`config.mk`:
```
export PLATFORM = ihp-sg13g2
export DESIGN_NAME = morse_digit_decoder
export DESIGN_NICKNAME = d
export VERILOG_FILES = /design/src/rtl/morse_pkg.sv /design/src/rtl/morse_code_lut.sv /design/src/rtl/morse_digit_decoder.sv
export SDC_FILE = /design/constraint.sdc
export NUM_CORES = 1
export LEC_CHECK = 0
export ABC_AREA = 1
export BUFFER_PORTS_ARGS = -buffer_cell sg13g2_buf_2
export CORE_ASPECT_RATIO = 1.2
export CORE_UTILIZATION = 25
export CTS_BUF_LIST = sg13g2_buf_8 sg13g2_buf_16
export DETAILED_ROUTE_END_ITERATION = 6
export PLACE_DENSITY = 0.44
export SYNTH_ARGS = -nofsm -noshare
export SYNTH_HDL_FRONTEND = slang
export SYNTH_SLANG_ARGS = --single-unit
```
`constraint.sdc`:
```
create_clock -name clk -period 3.31 [get_ports clk]
set_clock_uncertainty 0.05 [all_clocks]
set_input_delay 0.8275 -clock clk [delete_from_list [all_inputs] [get_ports clk]]
set_output_delay 0.8275 -clock clk [all_outputs]
set_load 0.02 [all_outputs]
```
`src/rtl/morse_pkg.sv`:
```
// Shared definitions for the Morse digit decoder: FSM encoding, symbol values
// and the ten five-symbol digit codes (first symbol at bit 4).
package morse_pkg;

  typedef enum logic [1:0] {
    ST_IDLE   = 2'd0,
    ST_PRESS  = 2'd1,
    ST_GAP    = 2'd2,
    ST_DECODE = 2'd3
  } state_e;

  localparam logic SYM_DOT  = 1'b0;
  localparam logic SYM_DASH = 1'b1;

  localparam int MORSE_SYMS = 5;
  localparam int NUM_DIGITS = 10;

  // Index 9 is the leftmost element of the concatenation.
  localparam logic [NUM_DIGITS-1:0][MORSE_SYMS-1:0] DIGIT_CODES = {
    5'b11110,  // 9
    5'b11100,  // 8
    5'b11000,  // 7
    5'b10000,  // 6
    5'b00000,  // 5
    5'b00001,  // 4
    5'b00011,  // 3
    5'b00111,  // 2
    5'b01111,  // 1
    5'b11111   // 0
  };

endpackage

```
`src/rtl/morse_code_lut.sv`:
```
// Combinational pattern-to-digit lookup; valid_o is low for any pattern that
// is not one of the ten digit codes.
module morse_code_lut
  import morse_pkg::*;
(
  input  logic [MORSE_SYMS-1:0] pattern_i,
  output logic [3:0]            digit_o,
  output logic                  valid_o
);

  logic [NUM_DIGITS-1:0] hit;

  for (genvar gi = 0; gi < NUM_DIGITS; gi++) begin : g_match
    assign hit[gi] = (pattern_i == DIGIT_CODES[gi]);
  end

  // Codes are unique, so at most one hit is ever set.
  always_comb begin
    digit_o = 4'd0;
    valid_o = 1'b0;
    for (int i = 0; i < NUM_DIGITS; i++) begin
      if (hit[i]) begin
        digit_o = 4'(i);
        valid_o = 1'b1;
      end
    end
  end

endmodule

```
`src/rtl/morse_digit_decoder.sv`:
```
// Times key presses against a tick strobe and decodes five-symbol entries into
// digits 0-9. Define MORSE_GAP_TIMEOUT_EN to abort entries after a long idle gap.
module morse_digit_decoder
  import morse_pkg::*;
#(
  parameter int unsigned DASH_TICKS = 3,
  parameter int unsigned GAP_TICKS  = 7,
  parameter int unsigned CNT_W      = 16
) (
  input  logic       clk,
  input  logic       rst,
  input  logic       enable,
  input  logic       tick,
  input  logic       key,
  output logic [3:0] user_input,
  output logic       load,
  output logic       error,
  output logic       busy
);

  localparam logic [2:0]       SYMS_FULL = 3'(MORSE_SYMS);
  localparam logic [CNT_W-1:0] CNT_MAX   = '1;

  logic                  sync1_q;
  logic                  key_s;
  logic                  key_prev_q;
  logic [1:0]            fill_q;
  logic                  armed_q, armed_d;
  state_e                state_q, state_d;
  logic [CNT_W-1:0]      cnt_q, cnt_d;
  logic [MORSE_SYMS-1:0] pattern_q, pattern_d;
  logic [2:0]            nsym_q, nsym_d;
  logic [3:0]            user_input_q, user_input_d;
  logic                  load_q, load_d;
  logic                  error_q, error_d;

  logic                  key_rise, key_fall, is_dash;
  logic [CNT_W-1:0]      cnt_inc;
  logic [2:0]            nsym_inc;
  logic [3:0]            lut_digit;
  logic                  lut_valid;

  morse_code_lut u_lut (
    .pattern_i (pattern_q),
    .digit_o   (lut_digit),
    .valid_o   (lut_valid)
  );

  // A rise only counts once the key has been seen released after reset or
  // after enable was low, so a key held across either event is ignored.
  assign key_rise = key_s & ~key_prev_q & armed_q;
  assign key_fall = ~key_s & key_prev_q;
  assign is_dash  = (cnt_q >= CNT_W'(DASH_TICKS));
  assign cnt_inc  = cnt_q + 1'b1;
  assign nsym_inc = nsym_q + 3'd1;

`ifndef MORSE_GAP_TIMEOUT_EN
  logic unused_gap_cfg;
  assign unused_gap_cfg = ^CNT_W'(GAP_TICKS);
`endif

  always_ff @(posedge clk or negedge rst) begin
    if (!rst) begin
      sync1_q      <= 1'b0;
      key_s        <= 1'b0;
      key_prev_q   <= 1'b0;
      fill_q       <= 2'b00;
      armed_q      <= 1'b0;
      state_q      <= ST_IDLE;
      cnt_q        <= '0;
      pattern_q    <= '0;
      nsym_q       <= 3'd0;
      user_input_q <= 4'd0;
      load_q       <= 1'b0;
      error_q      <= 1'b0;
    end else begin
      sync1_q      <= key;
      key_s        <= sync1_q;
      key_prev_q   <= key_s;
      fill_q       <= {fill_q[0], 1'b1};
      armed_q      <= armed_d;
      state_q      <= state_d;
      cnt_q        <= cnt_d;
      pattern_q    <= pattern_d;
      nsym_q       <= nsym_d;
      user_input_q <= user_input_d;
      load_q       <= load_d;
      error_q      <= error_d;
    end
  end

  always_comb begin
    state_d      = state_q;
    cnt_d        = cnt_q;
    pattern_d    = pattern_q;
    nsym_d       = nsym_q;
    user_input_d = user_input_q;
    load_d       = 1'b0;
    error_d      = 1'b0;
    armed_d      = armed_q | (fill_q[1] & ~key_s);

    if (!enable) begin
      armed_d   = 1'b0;
      state_d   = ST_IDLE;
      cnt_d     = '0;
      pattern_d = '0;
      nsym_d    = 3'd0;
    end else begin
      case (state_q)
        ST_IDLE: begin
          if (key_rise) begin
            cnt_d   = '0;
            state_d = ST_PRESS;
          end
        end

        ST_PRESS: begin
          // A release takes priority over a coincident tick.
          if (key_fall) begin
            pattern_d = {pattern_q[MORSE_SYMS-2:0], is_dash ? SYM_DASH : SYM_DOT};
            nsym_d    = nsym_inc;
            cnt_d     = '0;
            state_d   = (nsym_inc == SYMS_FULL) ? ST_DECODE : ST_GAP;
          end else if (tick && (cnt_q != CNT_MAX)) begin
            cnt_d = cnt_inc;
          end
        end

        ST_GAP: begin
          if (key_rise) begin
            cnt_d   = '0;
            state_d = ST_PRESS;
          end
`ifdef MORSE_GAP_TIMEOUT_EN
          else if (tick) begin
            if (cnt_inc == CNT_W'(GAP_TICKS)) begin
              error_d   = 1'b1;
              pattern_d = '0;
              nsym_d    = 3'd0;
              cnt_d     = '0;
              state_d   = ST_IDLE;
            end else begin
              cnt_d = cnt_inc;
            end
          end
`endif
        end

        ST_DECODE: begin
          if (lut_valid) begin
            user_input_d = lut_digit;
            load_d       = 1'b1;
          end else begin
            error_d = 1'b1;
          end
          pattern_d = '0;
          nsym_d    = 3'd0;
          cnt_d     = '0;
          state_d   = ST_IDLE;
        end

        default: state_d = ST_IDLE;
      endcase
    end
  end

  assign user_input = user_input_q;
  assign load       = load_q;
  assign error      = error_q;
  assign busy       = (nsym_q != 3'd0) && (nsym_q < SYMS_FULL);

endmodule

```
# Word level (Yosys, flattened, before mapping)
# Index checks and enable logic that the tools add are counted.
# word_totals
elab_cells	94
inputBits	5
register_bits	38
out_inout_bits	7
# op_classes
muxes	43
n_reduce_logical	10
magnitude_cmp	2
addsub	2
n_bitwise	7
n_eq_ne	18
# ops
cell	n
16-bit 2-to-1 mux	4
16-bit one-hot mux with 3 select lines	1
5-bit equality test, second input constant	5
1-bit 2-to-1 mux	20
3-bit 2-to-1 mux	6
16-bit by 1-bit adder with 16-bit output, second input constant	1
16-bit by 2-bit >= comparator with 1-bit output, second input constant	1
16-bit inequality test, second input constant	1
2-bit 2-to-1 mux	5
5-bit 2-to-1 mux	2
5-bit one-hot mux with 2 select lines	1
4-bit 2-to-1 mux	2
2-bit one-hot mux with 3 select lines	1
3-bit one-hot mux with 2 select lines	1
2-bit AND reduction	3
5-bit by 1-bit equality test with 1-bit output, second input constant	1
5-bit by 2-bit equality test with 1-bit output, second input constant	1
5-bit by 3-bit equality test with 1-bit output, second input constant	1
5-bit by 4-bit equality test with 1-bit output, second input constant	1
5-bit logical NOT	1
1-bit AND	4
2-bit equality test, second input constant	2
4-bit inequality test, second input constant	1
3-bit by 1-bit adder with 3-bit output, second input constant	1
13 further kinds	15

# Logic depth before layout (Yosys ltp)
# Gate-level depths: netlist (run 1).
# logic_depth
ltp_word	14
depth_mapped	12

# By module
# From an unflattened synthesis (run 1), not the netlist that was laid out.
# unflattened
hier_cells	243
area_unflattened_um2	3556.2
# by_module_without_submodules
module	area_each_um2	cells_each	instances
morse_digit_decoder	3322.2	215	1
morse_code_lut	234.1	28	1

# Worst setup path before layout (run 1)
# No wires, ideal clock.
# synth_path
path_type	input to register
start	input port enable
end	register cnt_q[10]
setup_time_ps	118
slack_ps	1471
cell_stages	9
arrival_time_ps	1671
n_path_buf	1
required_time_ps	3142
path_cell_list	inv_1 > nor3_1 > inv_1 > a21oi_1 > nor2_1 > inv_1 > buf_1 > nand3_1 > nand2_1
# synth_via
elab_chain_cells	2
word_cells_on_any_way	4
classes_between	eq/ne (2); mux (1); reduce/logical (1)
# synth_rtl
item	line_no	rtl
start, declared	morse_digit_decoder.sv:12	input logic enable,
4-bit inequality test (no source line) / 3-bit by 2-bit inequality test with 1-bit output (equally long branches)	-	
2-bit AND reduction (no source line)	-	
end signal, assigned	morse_digit_decoder.sv:83	cnt_q <= cnt_d;
end, declared	morse_digit_decoder.sv:30	logic [CNT_W-1:0] cnt_q, cnt_d;
# Several ways; a longest one is shown, not always the timed one.
# A chain may end at the register's enable or synchronous reset.

# Worst setup path in the final report (run 1)
# layout_path
start	register cnt_q[0]
end	register cnt_q[8]
# layout_via
elab_chain_cells	5
word_cells_on_any_way	9
classes_between	add/sub (1); eq/ne (2); mux (4); reduce/logical (2)
# layout_rtl
item	line_no	rtl
16-bit by 1-bit adder with 16-bit output	morse_digit_decoder.sv:54	assign cnt_inc = cnt_q + 1'b1;
16-bit 2-to-1 mux	morse_digit_decoder.sv:124	end else if (tick && (cnt_q != CNT_MAX)) begin
16-bit 2-to-1 mux	morse_digit_decoder.sv:119	if (key_fall) begin
16-bit one-hot mux with 3 select lines	morse_digit_decoder.sv:109	case (state_q)
16-bit 2-to-1 mux	morse_digit_decoder.sv:102	if (!enable) begin
# Several ways; a longest one is shown, not always the timed one. The select of a mux whose other input is x is not followed.

==> results.txt, run 1 <==
Net Count, Synth = 242
via/cell ratio = 5.87
TritonCTS clock tree = done
vias in the first global route = 1632
share of cells above drive strength 1 = 9.74%
RSZ-0062 raised after global routing = false
Synth warnings = 1
P_sw = 0.191 mW
register area share after synthesis = 53.7%
port bufs = 11
Metal4 wire len = 59 um
crit-path max FO = 8
final worst setup slack = 1.18 ns
flops & latches, synth = 38
Layout fillers = 930
Post-Syn Area per Cell = 14.6 sq um
largest net degree at the start of global routing = 9
Max Cap Violations = 0
Flop pwr share = 61.8%
Post-Syn Area = 3470 sq um
critical path required time = 3.31 ns
clock-pin slew on the worst setup and hold paths = 0.03 ns
first-pass GRT wire length = 9260 um
Die Ht = 164 um
Antenna diodes = 0
Max Slew Vio Count = 0
CTS H-tree depth = 3
Gate power share = 8.9%
Post-synth top cells = nand2_1 (50), dfrbpq_1 (38), inv_1 (32)
Internal = 0.901 mW
pins over their fanout limit = 0
Initial Util = 26.0%
number of core rows = 33
Tap Cells = 0
PwrDens = 285 nW/um^2
initial antenna violation count = 0
final hold vios = 0
Routed WL = 5520 um
Pre-Repair DR Iteration Count = 4
Hold Crit Class = flop to flop
Post-DRT Antenna Nets = 0
DRC = 0
first-iteration detailed-routing DRC count = 48
post-layout util = 28.8%
Area contributors post-synth = dfrbpq_1 (54%), nand2_1 (10%), nor2_1 (6.1%), inv_1 (5.0%), nand3_1 (4.7%)
Worst setup SP type = flop
status = finished, final reports clean
clk buf depth = 2
Clk pwr share = 29.3%
DP Wirelength = 4210 um
slew margin rel. = 90.5%
WL Metal3 = 2500 um
Setup crit end kind = flop
Max VDD drop = 2.24 mV
number of CTS-inserted buffers = 9
post-synthesis cell type count = 22
Net Sw Frac = 17.5%
maximum clock frequency = 0.469 GHz
Synth top area share = 53.7%
Syn Inst Count = 237
Final Instance Count excl. Fillers = 267
final setup violation count = 0
core area = 13400 sq um
vias after detailed routing = 1568
worst min-delay path startpoint = sync1_q$_DFF_PN0_
pre-CTS WS = 1.04 ns
full die area = 23400 sq um
GR Overflow Total = 0
area delta synth->final = 10.7%
CTS root buffer = buf_8
Worst Setup SP = cnt_q[0]$_DFFE_PN0P_
WS Path Type = flop to flop
Arr. time, crit path = 2.14 ns
top-count cell post-synth = nand2_1
final cycle utilization of the critical path = 64.4%
ys flop type = dfrbpq_1
LEAKAGE = 604 nW
Sink Count = 38
leading area contributor after synthesis = dfrbpq_1
RD Place Congestion = 0.443
Least-Margin Pin Slew = 0.238 ns
R2R Path Start = cnt_q[0]$_DFFE_PN0P_
Final nets = 272
worst hold slack = 0.141 ns
crit path time final = 2.13 ns
Global Route Usage Sum = 3.60%
chip width = 143 um
placed insts = 256
Wirelength per Cell = 20.7 um
Worst-Skew Late Latency = 0.17 ns
setup TNS after final layout = 0 ns
Setup Buffers After CTS = 0
post-cts sizing count = 0
cts hold-fix bufs = 0
wl on Metal2 = 2970 um
IO Count = 12
[critical path: stages (launching register included)]
cell      delay, ns
dfrbpq_1       0.22
nand2_2        0.08
nor3_2         0.12
nand4_1        0.20
nor3_2         0.17
nand4_1        0.21
nor3_2         0.18
nand3_1        0.18
nand2_2        0.07
buf_1          0.16
buf_1          0.20
nand3_1        0.11
nand2_1        0.05
[flip-flops by register name, indices dropped and copies added, names as in the netlist, 2 cells and up]
| name | count |
|---|---|
| pattern_q | 5 |
| fill_q | 2 |
| state_q | 2 |
| user_input | 4 |
| cnt_q | 16 |
| nsym_q | 3 |
[cell type report]
cell class	instances	area, sq um	share of cell area (%)
Sequential cell	38	1860	48.5
Multi-Input combinational cell	162	1390	36.1
Clock buffer	9	212	5.53
Timing Repair Buffer	23	187	4.87
Inverter	32	174	4.54
Clock inverter	2	10.9	0.284
Tie cell	1	7.26	0.189
[path summary, 6_finish.rpt]
path	to	slack, ns	cells past startpoint
min reg2reg	key_s$_DFF_PN0_	0.14	0
max reg2reg	cnt_q[8]$_DFFE_PN0P_	1.18	12
max	cnt_q[8]$_DFFE_PN0P_	1.18	12
min	key_s$_DFF_PN0_	0.14	0
min in group asynchronous	cnt_q[13]$_DFFE_PN0P_	0.80	1
max in group asynchronous	user_input[1]$_DFFE_PN0P_	1.90	3
[per-stage QoR]
stage	cell area (sq um)	total power [mW]
finish	3840	1.09
global route	3840	1.14
CTS	3840	1.11
detailed placement	3620	0.781
global placement	3620	0.781
floorplan	3470	0.739
[layout by cell type (no fill, tap or decap), drive strengths merged]
master and n:
nand4 6, nand3b 1, and2 1, xnor2 1, a21oi 10, nor4 2
nand3 18, nor3 21, mux2 1, tiehi 1, nand2b 1, inv 34
nand2 53, nor2 29, nor2b 4, dfrbpq 38, o21ai 14, buf 32
[layer usage]
layer | vias up | track usage (%) | share of wire [%]
Metal5 | - | 0 | 0
Metal2 | 698 | 8.71 | 54
Metal3 | 15 | 5.97 | 45
Metal1 | 855 | - | -
Metal4 | 0 | 0 | 1.1
[cells by family (layout without fill, tap and decap cells)]
family / Yosys count / in the layout / synth area share (%)
mux: 1 / 1 / 0.523
buf+inv: 36 / 66 / 6.12
other cells: 1 / 1 / 0.209
flops: 38 / 38 / 53.7
xor+xnor: 1 / 1 / 0.419
simple gates: 136 / 136 / 32.8
compound gates: 24 / 24 / 6.28
[power by group through the flow]
stage	clock [mW]	sequential, mW	combinational, mW
2_1_floorplan	0	0.690	0.0488
3_3_place_gp	0	0.682	0.0995
3_5_place_dp	0	0.681	0.0996
4_1_cts	0.331	0.676	0.100
5_1_grt	0.348	0.678	0.110
6_report	0.320	0.676	0.0969
No activity file was read; power rests on OpenSTA's default activity.
==> run 2: changes to the inputs <==
--- a/config.mk
+++ b/config.mk
@@ -11,7 +11,7 @@
 export CORE_UTILIZATION = 25
 export CTS_BUF_LIST = sg13g2_buf_8 sg13g2_buf_16
 export DETAILED_ROUTE_END_ITERATION = 6
-export PLACE_DENSITY = 0.44
+export PLACE_DENSITY = 0.45
 export SYNTH_ARGS = -nofsm -noshare
 export SYNTH_HDL_FRONTEND = slang
 export SYNTH_SLANG_ARGS = --single-unit
==> constraint.sdc (replaced) <==
create_clock -name clk -period 1.95 [get_ports clk]
set_clock_uncertainty 0.05 [all_clocks]
set_input_delay 0.4875 -clock clk [delete_from_list [all_inputs] [get_ports clk]]
set_output_delay 0.4875 -clock clk [all_outputs]
set_load 0.02 [all_outputs]
==> run 2 against run 1 <==
  * Highest routed layer unchanged
  * Die area stayed put
  * Utilization is 0.98 points higher
  * Critical endpoint is now cnt_q[1]$_DFFE_PN0P_
  * Global-route usage hardly changed
  * Via count is 3.1% higher
  * First-iteration DRC count is 27% higher
  * Power is 71% higher
==> results.txt, run 2 (synthesis results as in run 1) <==
status = finished, final reports clean
TritonCTS clock tree = done
DP Wirelength = 4200 um (-0.26%)
design area = 3970 sq um (+3.4%)
core area = 13400 sq um (unchanged)
Pre-Repair DR Iteration Count = 4 (unchanged)
Reg2Reg Depth = 12 (unchanged)
post-placement cell area = 3680 sq um (+1.7%)
chip width = 143 um (unchanged)
most common cell after layout, fill and taps aside = nand2_1
full die area = 23400 sq um (unchanged)
setup TNS after final layout = 0 ns (unchanged)
reg-to-reg slack, setup = 0.20 ns (-0.98 ns)
Antenna diodes = 0 (unchanged)
pins over their fanout limit = 0 (unchanged)
Tap Cells = 0 (unchanged)
R2R Path Start = cnt_q[0]$_DFFE_PN0P_
Max stage delay cell, worst path = dfrbpq_1
critical path required time = 1.95 ns (-1.36 ns)
Routed WL = 5580 um (+1.0%)
first-pass GRT wire length = 9210 um (-0.55%)
initial antenna violation count = 0 (unchanged)
vias after detailed routing = 1617 (+3.1%)
most frequent cells in the layout = nand2_1 (50), dfrbpq_1 (38), inv_1 (34)
clk buf depth = 2 (unchanged)
GR Overflow Total = 0 (unchanged)
area delta synth->final = 14.5%
CP Cell Sequence = nand2_2 > nor3_2 > nand4_1 > nor3_2 > nand4_1 > buf_2 > nor3_2 > nand3_1 > nand2_2 > buf_2 > nand3_1 > nand2_1
final hold vios = 0 (unchanged)
Setup crit end kind = flop
Final Instance Count excl. Fillers = 284 (+6.4%)
FF-to-FF End = cnt_q[1]$_DFFE_PN0P_
largest register by flop count = cnt_q
final setup violation count = 0 (unchanged)
Arr. time, crit path = 1.75 ns (-0.39 ns)
vias in the first global route = 1614 (-1.1%)
RSZ-0062 raised after global routing = false
Max Cap Violations = 0 (unchanged)
slowest stage delay, CP = 0.21 ns (about the same)
CTS root buffer = buf_8
Worst-Skew Late Latency = 0.17 ns (about the same)
placed insts = 264 (+3.1%)
crit-path max FO = 8 (unchanged)
WS Path Type = flop to flop
Sink Count = 38 (unchanged)
Die Ht = 164 um (unchanged)
Worst Setup SP = cnt_q[0]$_DFFE_PN0P_
share of cells above drive strength 1 = 10.6% (+0.83 points)
via/cell ratio = 5.69 (-3.0%)
Post-DRT Antenna Nets = 0 (unchanged)
Final nets = 289 (+6.3%)
most used cell, CP = nor3_2
first-iteration detailed-routing DRC count = 61 (+27%)
largest net degree at the start of global routing = 9 (unchanged)
total chip power = 1.87 mW (+71%)
slew margin rel. = 90.4% (-0.11 points)
Wirelength per Cell = 19.6 um (-5.0%)
number of core rows = 33 (unchanged)
DRC = 0 (unchanged)
CTS H-tree depth = 3 (unchanged)
Max Slew Vio Count = 0 (unchanged)
crit path time final = 1.75 ns (-0.381 ns)
pre-CTS WS = 0.117 ns (-0.923 ns)
Layout fillers = 916 (-1.5%)
Hold Crit Class = flop to flop
IO Count = 12 (unchanged)
Global Route Usage Sum = 3.59% (-0.013 points)
maximum clock frequency = 0.571 GHz (+22%)
number of CTS-inserted buffers = 9 (unchanged)
final worst setup slack = 0.198 ns (-0.979 ns)
LEAKAGE = 599 nW (-0.83%)
Least-Margin Pin Slew = 0.240 ns (+0.00287 ns)
clock-pin slew on the worst setup and hold paths = 0.03 ns (about the same)
Initial Util = 26.0% (unchanged)
Largest register FFs = 16 (unchanged)
final cycle utilization of the critical path = 89.8% (+25 points)
RD Place Congestion = 0.444 (+0.11%)
Critical Path Sink = cnt_q[1]$_DFFE_PN0P_
port bufs = 11 (unchanged)
Worst setup SP type = flop
Max VDD drop = 3.66 mV (+64%)
PwrDens = 470 nW/um^2 (+65%)
## run 2: worst max-delay path, delay by kind of cell (launching register included)
kind | cells | cell delay [ns]
simple gates | 10 | 1.11
buf+inv | 2 | 0.26
flops | 1 | 0.21
## run 2: through the flow
step	util (%)	hold slack (ns)
after global routing	29.7	0.147
after global placement	27.5	0.136
after detailed placement	27.5	0.135
final	29.7	0.142
after CTS	29.2	0.142
after floorplan	-	0.134
## run 2: what timing repair did
item	CTS	global route
hold buffers	0	0
gates resized for setup	0	1
setup buffers	0	9
setup endpoints to repair	0	15
## run 2: layout make-up
type / count / area, sq um / share of cell area, %
multi-input cells: 162 / 1390 / 34.9
clock inverters: 2 / 10.9 / 0.274
clock buffers: 9 / 212 / 5.35
tie cells: 1 / 7.26 / 0.183
flip-flops and latches: 38 / 1860 / 46.9
repair buffers: 40 / 318 / 8.00
inverters: 32 / 174 / 4.39
## run 2: how the worst min path moves through the flow
stage                     slack (ns)             endpoint  cells past startpoint                 from
after floorplan                 0.13  fill_q[1]$_DFF_PN0_                      0  fill_q[0]$_DFF_PN0_
after global placement          0.14  fill_q[1]$_DFF_PN0_                      0  fill_q[0]$_DFF_PN0_
after detailed placement        0.13  fill_q[1]$_DFF_PN0_                      0  fill_q[0]$_DFF_PN0_
after CTS                       0.14  fill_q[1]$_DFF_PN0_                      0  fill_q[0]$_DFF_PN0_
after global routing            0.15      key_s$_DFF_PN0_                      0    sync1_q$_DFF_PN0_
final                           0.14  fill_q[1]$_DFF_PN0_                      0  fill_q[0]$_DFF_PN0_
## run 2: routing by layer
| metal | up-vias | wire (um) | track usage, % |
|---|---|---|---|
| Metal5 | - | 0 | 0 |
| Metal4 | 0 | 46 | 0 |
| Metal3 | 10 | 2460 | 5.92 |
| Metal2 | 713 | 3070 | 8.71 |
| Metal1 | 894 | - | - |
## run 2: report_power, final
| part | total [mW] | internal, mW | switching, mW |
|---|---|---|---|
| clock | 0.550 | 0.341 | 0.209 |
| combinational | 0.170 | 0.0645 | 0.106 |
| sequential | 1.15 | 1.13 | 0.0183 |
==> run 3: changes to the inputs <==
--- a/config.mk
+++ b/config.mk
@@ -8,10 +8,10 @@
 export ABC_AREA = 1
 export BUFFER_PORTS_ARGS = -buffer_cell sg13g2_buf_2
 export CORE_ASPECT_RATIO = 1.2
-export CORE_UTILIZATION = 25
+export CORE_UTILIZATION = 53
 export CTS_BUF_LIST = sg13g2_buf_8 sg13g2_buf_16
 export DETAILED_ROUTE_END_ITERATION = 6
-export PLACE_DENSITY = 0.45
+export PLACE_DENSITY = 0.8
 export SYNTH_ARGS = -nofsm -noshare
 export SYNTH_HDL_FRONTEND = slang
 export SYNTH_SLANG_ARGS = --single-unit
==> run 3 against run 2 <==
  * Sequential power is essentially flat
  * Global-route usage grew 2.2 points
  * Critical path depth is the same
  * Utilization grew 32 points
  * Non-clock buffer count shrank 2
  * Register-to-register slack lost 0.11 ns
  * Critical path type unchanged
  * Largest power group unchanged
  * Highest routed layer unchanged
==> results.txt, run 3 (synthesis results as in run 1) <==
TritonCTS clock tree = done
Routed WL = 5240 um (-6.0%)
Global Route Usage Sum = 5.79% (+2.2 points)
Net Sw Frac = 17.3% (-0.47 points)
Arr. time, crit path = 1.86 ns (+0.11 ns)
clock-pin slew on the worst setup and hold paths = 0.03 ns (about the same)
Initial Util = 54.3% (+28 points)
number of core rows = 23 (-30%)
FF-to-FF End = cnt_q[9]$_DFFE_PN0P_
pins over their fanout limit = 0 (unchanged)
Gate power share = 9.2% (about the same)
Worst-Skew Late Latency = 0.17 ns (about the same)
GR Overflow Total = 0 (unchanged)
RD Place Congestion = 0.461 (+3.9%)
crit path time final = 1.86 ns (+0.107 ns)
Sink Count = 38 (unchanged)
Final nets = 287 (-0.69%)
initial antenna violation count = 0 (unchanged)
via/cell ratio = 5.82 (+2.1%)
Max Slew Vio Count = 0 (unchanged)
Internal = 1.54 mW (about the same)
crit-path max FO = 7 (-1)
Antenna diodes = 0 (unchanged)
WHS Endpoint = key_s$_DFF_PN0_
worst hold slack = 0.144 ns (+0.00235 ns)
IO Count = 12 (unchanged)
largest register by flop count = cnt_q
post-layout util = 62.0% (+32 points)
cts hold-fix bufs = 0 (unchanged)
DRC = 0 (unchanged)
PwrDens = 469 nW/um^2 (-0.29%)
CTS H-tree depth = 3 (unchanged)
reg-to-reg slack, setup = 0.09 ns (-0.11 ns)
LEAKAGE = 169 nW (-72%)
CTS root buffer = buf_8
most frequent cells in the layout = nand2_1 (50), dfrbpq_1 (37), inv_1 (34)
status = finished, final reports clean
worst min-delay path startpoint = sync1_q$_DFF_PN0_
FF/Latch Area = 1860 sq um (about the same)
R2R Path Start = cnt_q[1]$_DFFE_PN0P_
Pre-Repair DR Iteration Count = 4 (unchanged)
maximum clock frequency = 0.538 GHz (-5.8%)
port bufs = 11 (unchanged)
vias in the first global route = 1561 (-3.3%)
most common cell after layout, fill and taps aside = nand2_1
final hold vios = 0 (unchanged)
core area = 6380 sq um (-52%)
Tap Cells = 0 (unchanged)
Least-Margin Pin Slew = 0.229 ns (-0.0111 ns)
Max VDD drop = 3.69 mV (+0.72%)
Die Ht = 124 um (-25%)
Wirelength per Cell = 18.6 um (-5.4%)
share of cells above drive strength 1 = 10.6% (+0.075 points)
largest net degree at the start of global routing = 9 (unchanged)
area delta synth->final = 14.2%
Layout fillers = 343 (-63%)
Clk pwr share = 28.9% (-0.6 points)
Largest register FFs = 16 (unchanged)
Worst setup SP type = flop
final setup violation count = 0 (unchanged)
Reg2Reg Depth = 12 (unchanged)
DP Wirelength = 3850 um (-8.4%)
first-pass GRT wire length = 8810 um (-4.4%)
clk buf depth = 2 (unchanged)
first-iteration detailed-routing DRC count = 139 (+130%)
P_sw = 0.322 mW (-3.1%)
Hold Path Depth = 0 (unchanged)
slew margin rel. = 90.9% (+0.44 points)
full die area = 13500 sq um (-42%)
Hold Crit Class = flop to flop
total chip power = 1.86 mW (-0.52%)
vias after detailed routing = 1640 (+1.4%)
chip width = 109 um (-24%)
WS Path Type = flop to flop
number of CTS-inserted buffers = 9 (unchanged)
final cycle utilization of the critical path = 95.3% (+5.5 points)
Post-DRT Antenna Nets = 0 (unchanged)
Max Cap Violations = 0 (unchanged)
Setup crit end kind = flop
critical path required time = 1.95 ns (about the same)
area of the multi-input gates = 1390 sq um (unchanged)
Flop pwr share = 61.9% (+0.5 points)
-- run 3: changes by cell type in the layout (fill, tap and decap cells not counted), sizes merged --
cell and delta:
buf -2
-- run 3: how the worst max path moves through the flow --
stage | cells past startpoint | endpoint | slack (ns) | from
floorplan | 12 | cnt_q[10]$_DFFE_PN0P_ | 0.26 | cnt_q[0]$_DFFE_PN0P_
global placement | 12 | cnt_q[3]$_DFFE_PN0P_ | 0.15 | cnt_q[0]$_DFFE_PN0P_
detailed placement | 12 | cnt_q[1]$_DFFE_PN0P_ | 0.04 | cnt_q[0]$_DFFE_PN0P_
CTS | 12 | cnt_q[5]$_DFFE_PN0P_ | 0.03 | cnt_q[0]$_DFFE_PN0P_
global route | 12 | cnt_q[8]$_DFFE_PN0P_ | -0.07 | cnt_q[1]$_DFFE_PN0P_
finish | 12 | cnt_q[9]$_DFFE_PN0P_ | 0.09 | cnt_q[1]$_DFFE_PN0P_
-- run 3: worst max-delay path, cell delays in order, from the launching register on --
cell	delay, ns
dfrbpq_1	0.20
nand2_2	0.09
nor3_2	0.13
nand4_1	0.19
nor3_2	0.16
nand4_1	0.21
nor3_2	0.16
nand3_1	0.16
nand2_2	0.08
nand2_2	0.10
buf_2	0.12
nand2_1	0.04
nand2_1	0.05
-- run 3: what timing repair did --
action                     in CTS  in global routing
setup endpoints to repair       0                 16
setup buffers                   0                 12
resized for setup               0                  5
-- run 3: power by group through the flow --
stage          Sequential (mW)  Combinational (mW)  Clock, mW
6_report                  1.15               0.171      0.537
2_1_floorplan             1.17              0.0829          0
3_3_place_gp              1.16               0.165          0
3_5_place_dp              1.16               0.166          0
4_1_cts                   1.15               0.167      0.550
5_1_grt                   1.15               0.192      0.579
-- run 3: layer usage --
metal / global-route usage [%] / up-vias / routed length [um] / share of wire (%)
Metal1: - / 896 / - / -
Metal2: 15.6 / 716 / 2900 / 55
Metal3: 8.56 / 28 / 2190 / 42
Metal4: 0 / 0 / 151 / 2.9
Metal5: 0 / - / 0 / 0
-- run 3: stage by stage --
stage / TNS, ns / instance area [sq um] / setup WS [ns] / std cells
CTS: 0 / 3860 / 0.0340 / 270
global placement: 0 / 3640 / 0.150 / 259
global route: -0.750 / 3960 / -0.0746 / 282
finish: 0 / 3960 / 0.0909 / 282
detailed placement: 0 / 3640 / 0.0391 / 259
floorplan: 0 / 3470 / 0.264 / 237
-- run 3: area by class of cell --
cell class,instances,area share (%)
clock buffer,9,5.36
tie,1,0.183
sequential,38,47.0
multi-input combinational,162,35.0
inverter,32,4.40
timing repair buffer,38,7.74
clock inverter,2,0.275
